===== src/rtl/gate_bist_ctrl.sv =====
// BIST controller for the 8-bit gate: LFSR stimulus out, latency-aligned capture into an
// 8-bit MISR, signature published with a one-cycle done pulse.
module gate_bist_ctrl #(
  parameter int unsigned LAT  = 3,
  parameter logic [7:0]  SEED = 8'hA5
) (
  input  logic       i_clk,
  input  logic       i_rst,
  input  logic       i_start,
  input  logic [7:0] i_num_vec,
  output logic [7:0] o_dut_data,
  input  logic [7:0] i_dut_data,
  output logic       o_busy,
  output logic       o_done,
  output logic [7:0] o_signature,
  output logic [8:0] o_cap_count
);

  localparam logic [7:0] SeedEff   = (SEED == 8'h00) ? 8'h01 : SEED;
  localparam logic [2:0] DrainInit = (LAT == 0) ? 3'd0 : 3'(LAT - 1);

  typedef enum logic [1:0] {StIdle, StDrive, StDrain, StDone} state_e;

  state_e     state_q, state_d;
  logic [7:0] lfsr_q, lfsr_d;
  logic [7:0] misr_q, misr_d;
  logic [7:0] sig_q, sig_d;
  logic [7:0] data_q, data_d;
  logic [8:0] remaining_q, remaining_d;
  logic [8:0] cap_q, cap_d;
  logic [2:0] drain_q, drain_d;
  logic       drive_vld;
  logic       cap_en;

  function automatic logic [7:0] fb_step(input logic [7:0] v);
    return {v[6:0], v[7] ^ v[5] ^ v[4] ^ v[3]};
  endfunction

  assign drive_vld = (state_q == StDrive);

  // Valid bit travels alongside each vector so capture lines up with the gate latency.
  if (LAT == 0) begin : g_nopipe
    assign cap_en = drive_vld;
  end else begin : g_pipe
    logic [LAT-1:0] vld_q;
    always_ff @(posedge i_clk or posedge i_rst) begin
      if (i_rst) vld_q <= '0;
      else       vld_q <= (vld_q << 1) | LAT'(drive_vld);
    end
    assign cap_en = vld_q[LAT-1];
  end

  always_comb begin
    state_d     = state_q;
    lfsr_d      = lfsr_q;
    misr_d      = misr_q;
    sig_d       = sig_q;
    data_d      = data_q;
    remaining_d = remaining_q;
    cap_d       = cap_q;
    drain_d     = drain_q;

    if (cap_en) begin
      misr_d = fb_step(misr_q) ^ i_dut_data;
      cap_d  = cap_q + 9'd1;
    end

    unique case (state_q)
      StIdle: begin
        if (i_start) begin
          lfsr_d      = SeedEff;
          data_d      = SeedEff;
          remaining_d = (i_num_vec == 8'd0) ? 9'd256 : {1'b0, i_num_vec};
          misr_d      = 8'h00;
          cap_d       = 9'd0;
          sig_d       = 8'h00;
          state_d     = StDrive;
        end
      end
      StDrive: begin
        if (remaining_q == 9'd1) begin
          data_d      = 8'h00;
          remaining_d = 9'd0;
          if (LAT == 0) begin
            state_d = StDone;
          end else begin
            state_d = StDrain;
            drain_d = DrainInit;
          end
        end else begin
          remaining_d = remaining_q - 9'd1;
          lfsr_d      = fb_step(lfsr_q);
          data_d      = lfsr_d;
        end
      end
      StDrain: begin
        if (drain_q == 3'd0) state_d = StDone;
        else                 drain_d = drain_q - 3'd1;
      end
      StDone: begin
        state_d = StIdle;
      end
      default: begin
        state_d = StIdle;
      end
    endcase

    // The last capture lands on the same edge that enters DONE, so publish misr_d.
    if (state_d == StDone && state_q != StDone) sig_d = misr_d;
  end

  always_ff @(posedge i_clk or posedge i_rst) begin
    if (i_rst) begin
      state_q     <= StIdle;
      lfsr_q      <= SeedEff;
      misr_q      <= 8'h00;
      sig_q       <= 8'h00;
      data_q      <= 8'h00;
      remaining_q <= 9'd0;
      cap_q       <= 9'd0;
      drain_q     <= 3'd0;
    end else begin
      state_q     <= state_d;
      lfsr_q      <= lfsr_d;
      misr_q      <= misr_d;
      sig_q       <= sig_d;
      data_q      <= data_d;
      remaining_q <= remaining_d;
      cap_q       <= cap_d;
      drain_q     <= drain_d;
    end
  end

  assign o_dut_data  = data_q;
  assign o_busy      = (state_q == StDrive) || (state_q == StDrain);
  assign o_done      = (state_q == StDone);
  assign o_signature = sig_q;
  assign o_cap_count = cap_q;

endmodule


===== config.mk =====
export PLATFORM = asap7
export DESIGN_NAME = gate_bist_ctrl
export DESIGN_NICKNAME = d
export VERILOG_FILES = /design/src/rtl/gate_bist_ctrl.sv
export SDC_FILE = /design/constraint.sdc
export NUM_CORES = 1
export LEC_CHECK = 0
export ABC_AREA = 1
export ABC_CLOCK_PERIOD_IN_PS = 883
export BUFFER_PORTS_ARGS = -buffer_cell BUFx2_ASAP7_75t_R
export CAP_MARGIN = 0
export CORE_ASPECT_RATIO = 1.5
export CORE_MARGIN = 1
export CORE_UTILIZATION = 41
export CORNER = WC
export CTS_CLUSTER_SIZE = 8
export DETAILED_ROUTE_END_ITERATION = 10
export GPL_TIMING_DRIVEN = 0
export SETUP_SLACK_MARGIN = 10.0
export SYNTH_ARGS = -nofsm -noshare
export SYNTH_HDL_FRONTEND = slang
export SYNTH_SLANG_ARGS = --single-unit

===== constraint.sdc =====
# times in ps, capacitances in fF
create_clock -name i_clk -period 883 [get_ports i_clk]
set_input_delay 88.3 -clock i_clk [delete_from_list [all_inputs] [get_ports i_clk]]
set_output_delay 88.3 -clock i_clk [all_outputs]
set_load 2 [all_outputs]

==> results.toml, run 1 <==
[die]
initial_utilization_pct = 41.9
die_x_um = 10.6
ios = 46
fp.dieH_um = 14.9
dieArea_um2 = 157
fp.coreArea_um2 = 108
fp-row-count = 47

[timing]
period_share_pct = 57.2
skew_ps = 5.99
setup_viol = 0
max_clock_freq_mhz = 1980
finalHoldViolCount = 0
setup_tns_ps = 0
rsz0062_at_grt = "no"
min_period_ps = 505
drv_slew = 0
worst_slew_pin_slew_ps = 138
relSlewSlack_pct = 56.8

[global_route]
grt_use_total_pct = 7.10
grt_max_degree = 22
grt_pass1_vias = 2958
overflow = 0
grt_pass1_wl_um = 1420

[detailed_routing]
remaining_drc_errors = 0
vias = 3060
wl_per_cell_um = 1.59
wl_um = 846
firstDrtPassIters = 3
drtIter0Drc = 10
ant_nets = 0
vias_per_cell = 5.74

[synthesis]
synth_area_leaders = "DFFASRHQNx1 49%, NAND2x1 7.3%, OAI21x1 5.4%"
ys_warn_count = 1
synth-seq-cells = 58
ys_types = 27
netlist_instances = 319
synth_top_area_share_pct = 48.5
syn-mean-instance-area_um2 = 0.142
ys_seq_area_share_pct = 48.5
synth_top_cell_by_area = "DFFASRHQNx1"
syn_area_um2 = 45.3

[setup_path]
startpoint = "state_q[0]"
worstPathArrival_ps = 417
worstSetupEndpointType = "output port"
r2r-start = "remaining_q[2]"
critical_path.max_fanout = 10
start_kind = "flop"
worstPathRequired_ps = 795
path_class = "reg -> out"

[clock_tree]
clkTransAtPathRegs_ps = 31
cts_buffers = 9
clk_path_buf_depth = 2
cts_root_buf = "BUFx4"
cts_setup_buffers = 0
clock-sinks = 58
htreeDepth = 3
cts_hold_buffers = 0
cts.repair.resized = 0
clk_latency_ps = 88
cts_tree = "done"

[hold_path]
hp-class = "in -> async"

[final_layout]
post-route-util_pct = 51.9
final_net_count = 453
drive_gt1_share_pct = 23.9
diodes = 0
area_growth_pct = 23.9

[power_and_ir_drop]
peakVddDrop_mv = 1.37
p_per_area_mw_per_mm2 = 5800
p_leak_nw = 515
finalPower_w = 0.000326

[run_status]
status = "completed"

[placed_design]
dpl.hpwl_um = 656
gp_congestion = 0.524
port-buffer-count = 45

[job]
cap_violations = 0
==> cells in the final DEF, fill, tap and decap left out <==
master,instances
AO22x1,10
BUFx10,1
OAI21x1,21
BUFx4f,1
AOI21x1,18
INVx2,1
OR3x1,3
OAI22x1,4
XOR2x2,5
OR2x2,2
NAND2x1,38
XNOR2x2,3
AO21x1,25
AND2x2,8
BUFx8,2
OR4x1,1
TIEHIx1,58
INVx1,54
INVx3,2
AOI22x1,1
BUFx4,9
NOR2x2,2
BUFx2,53
AND3x1,11
BUFx6f,1
BUFx12f,2
OA21x2,9
NOR2x1,27
NAND3x1,3
BUFx3,4
AND4x1,2
DFFASRHQNx1,58
==> cell families after synthesis <==
family          count (synthesis)  share of synthesized area [%]
compound gates                 88                           21.4
flops                          58                           48.5
xor+xnor                        8                           2.83
other cells                     1                         0.0965
buf+inv                        67                           7.59
simple gates                   97                           19.6
==> per-layer routing <==
metal	routed length, µm	track usage [%]	vias to the layer above	part of all wire (%)
M3	453	14.9	115	54
M2	301	14.2	1719	36
M6	0	0	0	0
M5	30	2.48	0	3.5
M1	-	-	1190	-
M7	0	0	-	0
M4	61	2.96	36	7.2
==> sequential cells by signal, indices dropped and copies added (netlist names) <==
register / count
lfsr_q: 8
o_dut_data: 8
o_cap_count: 9
g_pipe.vld_q: 3
drain_q: 3
remaining_q: 9
state_q: 2
misr_q: 8
o_signature: 8
==> where the power goes <==
part	leakage (nW)	switching [W]	internal, W
Clock	29.6	0.0000212	0.0000268
Sequential	137	0.0000217	0.0000972
Combinational	348	0.0000850	0.0000733
Total	515	0.000128	0.000197
==> cells in the mapped netlist <==
cell / number
AO22x1: 10
OAI22x1: 4
DFFASRHQNx1: 58
AND4x1: 2
NOR2x2: 2
AOI22x1: 1
AOI21x1: 18
BUFx2: 5
OR2x2: 2
BUFx6f: 1
AND3x1: 11
TIEHIx1: 1
NOR2x1: 27
XNOR2x2: 3
OAI21x1: 21
INVx1: 55
OA21x2: 9
AO21x1: 25
AND2x2: 8
NAND3x1: 3
INVx2: 1
OR3x1: 3
NAND2x1: 38
BUFx4f: 1
XOR2x2: 5
OR4x1: 1
BUFx3: 4
==> worst paths after layout <==
path	to	slack, ps	cells past startpoint
worst max-delay path	o_busy	378	5
worst min-delay path	o_cap_count[5]	19	2
worst max register to register	lfsr_q[4]	472	7
worst min register to register	g_pipe.vld_q[1]	65	1
max in group asynchronous	lfsr_q[2]	714	4
min in group i_clk	remaining_q[6]	32	3
==> per-stage QoR <==
stage | hold WS, ps | area (µm²) | cells | worst slack (ps)
detailed placement | 68.6 | 54.4 | 517 | 468
global placement | 67.6 | 53.8 | 515 | 293
CTS | 17.6 | 56.1 | 533 | 369
finish | 18.8 | 56.1 | 533 | 378
global route | 15.6 | 56.1 | 533 | 354
floorplan | 67.2 | 47.8 | 376 | 431
==> critical path, cell delays in order, from the launching register on <==
cell	delay, ps
DFFASRHQNx1	121
INVx1	36
NAND2x1	33
BUFx2	69
NAND2x1	34
BUFx2	37
==> final cells by class <==
| type | count | area (µm²) |
|---|---|---|
| Buffer | 11 | 0.977 |
| Clock buffer | 15 | 1.69 |
| Clock inverter | 1 | 0.0729 |
| Fill cell | 628 | 52.1 |
| Inverter | 56 | 2.49 |
| Multi-Input combinational cell | 193 | 19.8 |
| Sequential cell | 58 | 22.0 |
| Tap cell | 94 | 2.74 |
| Tie cell | 58 | 2.54 |
| Timing Repair Buffer | 47 | 3.81 |
Power figures use the tool's default switching activity.
==> run 2: changes to the inputs <==
Settings changed: ABC_CLOCK_PERIOD_IN_PS 883 to 516.
Clock period 883 ps to 516 ps, I/O delays scaled along.
==> results.toml, run 2 (synthesis results as in run 1) <==
[detailed_routing]
wl_per_cell_um = 1.58
m4_length_um = 60
m3WireLength_um = 455
remaining_drc_errors = 0
ant_nets = 0
wl_m2_um = 305
firstDrtPassIters = 3
drtIter0Drc = 11
vias_per_cell = 5.74
wl_um = 850
vias = 3082

[timing]
rsz0062_at_grt = "no"
finalHoldViolCount = 0
max_clock_freq_mhz = 2130
period_share_pct = 90.8
setup_viol = 0
worst_slew_pin_slew_ps = 137
skew_ps = 6.07
drv_slew = 0
relSlewSlack_pct = 57.1
min_period_ps = 469
setup_tns_ps = 0
hold_ws_ps = 8.78

[power_and_ir_drop]
pwr-share-clk_pct = 14.8
pwr-share-seq_pct = 36.5
peakVddDrop_mv = 2.35
cell_internal_pwr_w = 0.000338
p_leak_nw = 518
comb_power_share_pct = 48.7
swShare_pct = 39.3
power.switching_w = 0.000219
p_per_area_mw_per_mm2 = 9880

[setup_path]
critical_path.max_fanout = 10
cp_num_buf_inv = 3
path_cells = "INVx1, NAND2x1, BUFx2, NAND2x1, BUFx2"
path_class = "reg -> out"
cp_top_family = "buffers and inverters"
cp_slowest_cell = "DFFASRHQNx1"
worstSetupEndpointType = "output port"
cp_slowest_stage_delay_ps = 121
reg2reg_depth = 7
start_kind = "flop"
worstPathArrival_ps = 417
path_depth = 5
worstPathRequired_ps = 464

[die]
fp.dieH_um = 14.9
die_x_um = 10.6
fp-row-count = 47
ios = 46
initial_utilization_pct = 41.9
dieArea_um2 = 157
fp.coreArea_um2 = 108

[global_route]
grt_use_total_pct = 7.11
grt_pass1_wl_um = 1420
grt_pass1_vias = 2978
overflow = 0
grt_max_degree = 22

[final_layout]
area_growth_pct = 24.5
finalInstanceArea_um2 = 56.4
fin_cells = 537
post-route-util_pct = 52.1
diodes = 0
mostFrequentLayoutCells = "58 x DFFASRHQNx1, 58 x TIEHIx1, 57 x BUFx2"
drive_gt1_share_pct = 24.6
final_net_count = 457

[clock_tree]
clkTransAtPathRegs_ps = 31
cts_hold_buffers = 3
cts_root_buf = "BUFx4"
cts_tree = "done"
htreeDepth = 3
cts_setup_buffers = 0
clock-sinks = 58
clk_latency_ps = 88
cts.repair.resized = 0
cts_buffers = 9
clk_path_buf_depth = 2

[job]
cap_violations = 0

[hold_path]
min_path_cells = 3
hp-class = "in -> reg"

[run_status]
status = "completed"

[placed_design]
dp_cells = 517
port-buffer-count = 45
place_area_um2 = 54.4
gp_congestion = 0.524
dpl.hpwl_um = 656
-- run 2: power by group through the flow --
stage	sequential (W)	clock [W]	combinational, W
after floorplan	0.000201	0	0.000227
after global placement	0.000206	0	0.000269
after detailed placement	0.000206	0	0.000273
after CTS	0.000204	0.0000833	0.000274
after global routing	0.000207	0.0000876	0.000288
final	0.000204	0.0000825	0.000272
-- run 2: path summary, 6_finish.rpt --
path | start | to | slack [ps]
min reg2reg | g_pipe.vld_q[0] | g_pipe.vld_q[1] | 65
max reg2reg | remaining_q[2] | lfsr_q[4] | 108
max in group asynchronous | i_rst | lfsr_q[2] | 356
min in group asynchronous | i_rst | o_cap_count[7] | 9
max | state_q[0] | o_busy | 47
min | i_dut_data[6] | misr_q[6] | 9
-- run 2: per-layer routing --
layer  part of all wire (%)  vias to the layer above  GRT usage, %
M1                        -                     1198             -
M2                       36                     1734          14.2
M7                        0                        -             0
M5                      3.4                        0          2.48
M3                       54                      116          15.0
M6                        0                        0             0
M4                      7.1                       34          2.96
-- run 2: area by class of cell --
cell class | instances | area [µm²]
inverters | 56 | 2.49
clock inverters | 1 | 0.0729
clock buffers | 15 | 1.69
multi-input cells | 193 | 19.8
tie cells | 58 | 2.54
flip-flops and latches | 58 | 22.0
plain buffers | 11 | 0.977
well taps | 94 | 2.74
repair buffers | 51 | 4.10
fillers | 633 | 51.8
-- run 2: worst register-to-register path, stage by stage, from the launching register on --
cell and delay (ps):
DFFASRHQNx1 115, NAND2x1 36, NOR2x1 29, AND2x2 36, AOI21x1 66, NOR2x2 65, INVx2 35, OAI21x1 19
-- run 2: through the flow --
step	total power, W	setup slack [ps]
final	0.000558	47.3
after detailed placement	0.000479	110
after CTS	0.000561	38.9
after global placement	0.000476	-37.5
after global routing	0.000583	23.7
after floorplan	0.000429	100
==> run 3: changes to the inputs <==
Settings changed: ABC_CLOCK_PERIOD_IN_PS 516 to 510, CORE_MARGIN 1 to 0.75, CTS_BUF_LIST set to BUFx16f_ASAP7_75t_R.
Clock period 516 ps to 510 ps, I/O delays scaled along.
==> results.toml, run 3 (synthesis results as in run 1) <==
[clock_tree]
cts_buffers = 9
htreeDepth = 3
clkTransAtPathRegs_ps = 15
cts_setup_buffers = 0
cts.repair.resized = 0
clk_latency_ps = 64
clock-sinks = 58
clk_path_buf_depth = 2
cts_root_buf = "BUFx16f"
cts_hold_buffers = 0
cts_tree = "done"

[timing]
relSlewSlack_pct = 57.1
rsz0062_at_grt = "no"
setup_viol = 0
finalHoldViolCount = 0
period_share_pct = 87.4
worst_slew_pin_slew_ps = 137
min_period_ps = 446
fin_ws_ps = 64.4
skew_ps = 4.59
drv_slew = 0
max_clock_freq_mhz = 2240

[detailed_routing]
ant_nets = 0
remaining_drc_errors = 0
drtIter0Drc = 53
firstDrtPassIters = 2
vias_per_cell = 5.75
vias = 3066
wl_um = 830
wl_per_cell_um = 1.56

[die]
fp.coreArea_um2 = 108
initial_utilization_pct = 41.9
fp.dieH_um = 14.4
die_x_um = 10.1
fp-row-count = 47
ios = 46
dieArea_um2 = 145

[global_route]
overflow = 0
grt_pass1_vias = 3032
grt_max_degree = 30
grt_pass1_wl_um = 1390
grt_use_total_pct = 7.64

[final_layout]
drive_gt1_share_pct = 23.7
area_growth_pct = 27.5
mostFrequentLayoutCells = "58 x DFFASRHQNx1, 58 x TIEHIx1, 55 x INVx1"
final_net_count = 453
diodes = 0

[hold_path]
hp-class = "in -> async"

[setup_path]
critical_path.max_fanout = 10
cp_slowest_cell = "DFFASRHQNx1"
worstSetupEndpointType = "output port"
worstPathArrival_ps = 395
path_class = "reg -> out"
path_cells = "INVx1, NAND2x1, BUFx2, NAND2x1, BUFx2"
worstPathRequired_ps = 459
start_kind = "flop"
ff2ff_setup_slack_ps = 101
cp_slowest_stage_delay_ps = 117

[placed_design]
port-buffer-count = 45
dpl.hpwl_um = 627
pre_cts_ws_ps = 100
gp_congestion = 0.533

[power_and_ir_drop]
finalPower_w = 0.000628
p_leak_nw = 556
peakVddDrop_mv = 2.87
p_per_area_mw_per_mm2 = 10900

[job]
cap_violations = 0

[run_status]
status = "completed"
-- run 3: changes by cell type in the layout (fill, tap and decap cells not counted) --
cell	change
INVx4	+1
BUFx4	-9
BUFx8	-2
INVx1	+1
BUFx12f	-1
BUFx2	-7
BUFx10	-1
BUFx16f	+10
INVx3	+1
INVx2	+3
-- run 3: final timing paths --
check	from	end	cells past startpoint
min in group i_clk	i_num_vec[6]	remaining_q[6]	3
max in group asynchronous	i_rst	lfsr_q[2]	4
worst max-delay path	state_q[0]	o_busy	5
worst max register to register	state_q[0]	o_dut_data[0]	7
worst min register to register	g_pipe.vld_q[1]	g_pipe.vld_q[2]	1
worst min-delay path	i_rst	o_cap_count[5]	2
-- run 3: area by class of cell --
type                    instances  area (µm²)
multi-input cells             193        19.8
repair buffers                 47        3.86
flip-flops and latches         58        22.0
fillers                       610        50.5
plain buffers                  11       0.977
well taps                      94        2.74
inverters                      56        2.49
clock buffers                   9        2.89
clock inverters                 7       0.452
tie cells                      58        2.54
-- run 3: power by group --
group          switching (W)  internal [W]  leakage (nW)
combinational       0.000146      0.000127           349
clock              0.0000502     0.0000977          69.7
sequential         0.0000374      0.000169           137
total               0.000234      0.000394           556
-- run 3: layer usage --
layer	routed length, µm	up-vias	track usage [%]
M4	43	33	1.95
M1	-	1190	-
M6	0	0	0
M7	0	-	0
M2	299	1731	15.4
M3	454	112	16.5
M5	33	0	3.19
-- run 3: worst max-delay path, delay by kind of cell (launching register included) --
family	cells	cell delay (ps)
buffers and inverters	3	144
and+or+nand+nor	2	69
DFF	1	117
-- run 3: through the flow --
stage	cell area, µm²	utilization (%)	std cells	hold WS [ps]	setup TNS, ps
after floorplan	47.8	-	376	60.2	0
after global placement	53.8	49.7	515	67.7	-151
after detailed placement	54.4	50.3	517	68.5	0
after CTS	57.8	53.4	533	5.34	0
after global routing	57.8	53.4	533	4.46	0
final	57.8	53.4	533	5.20	0
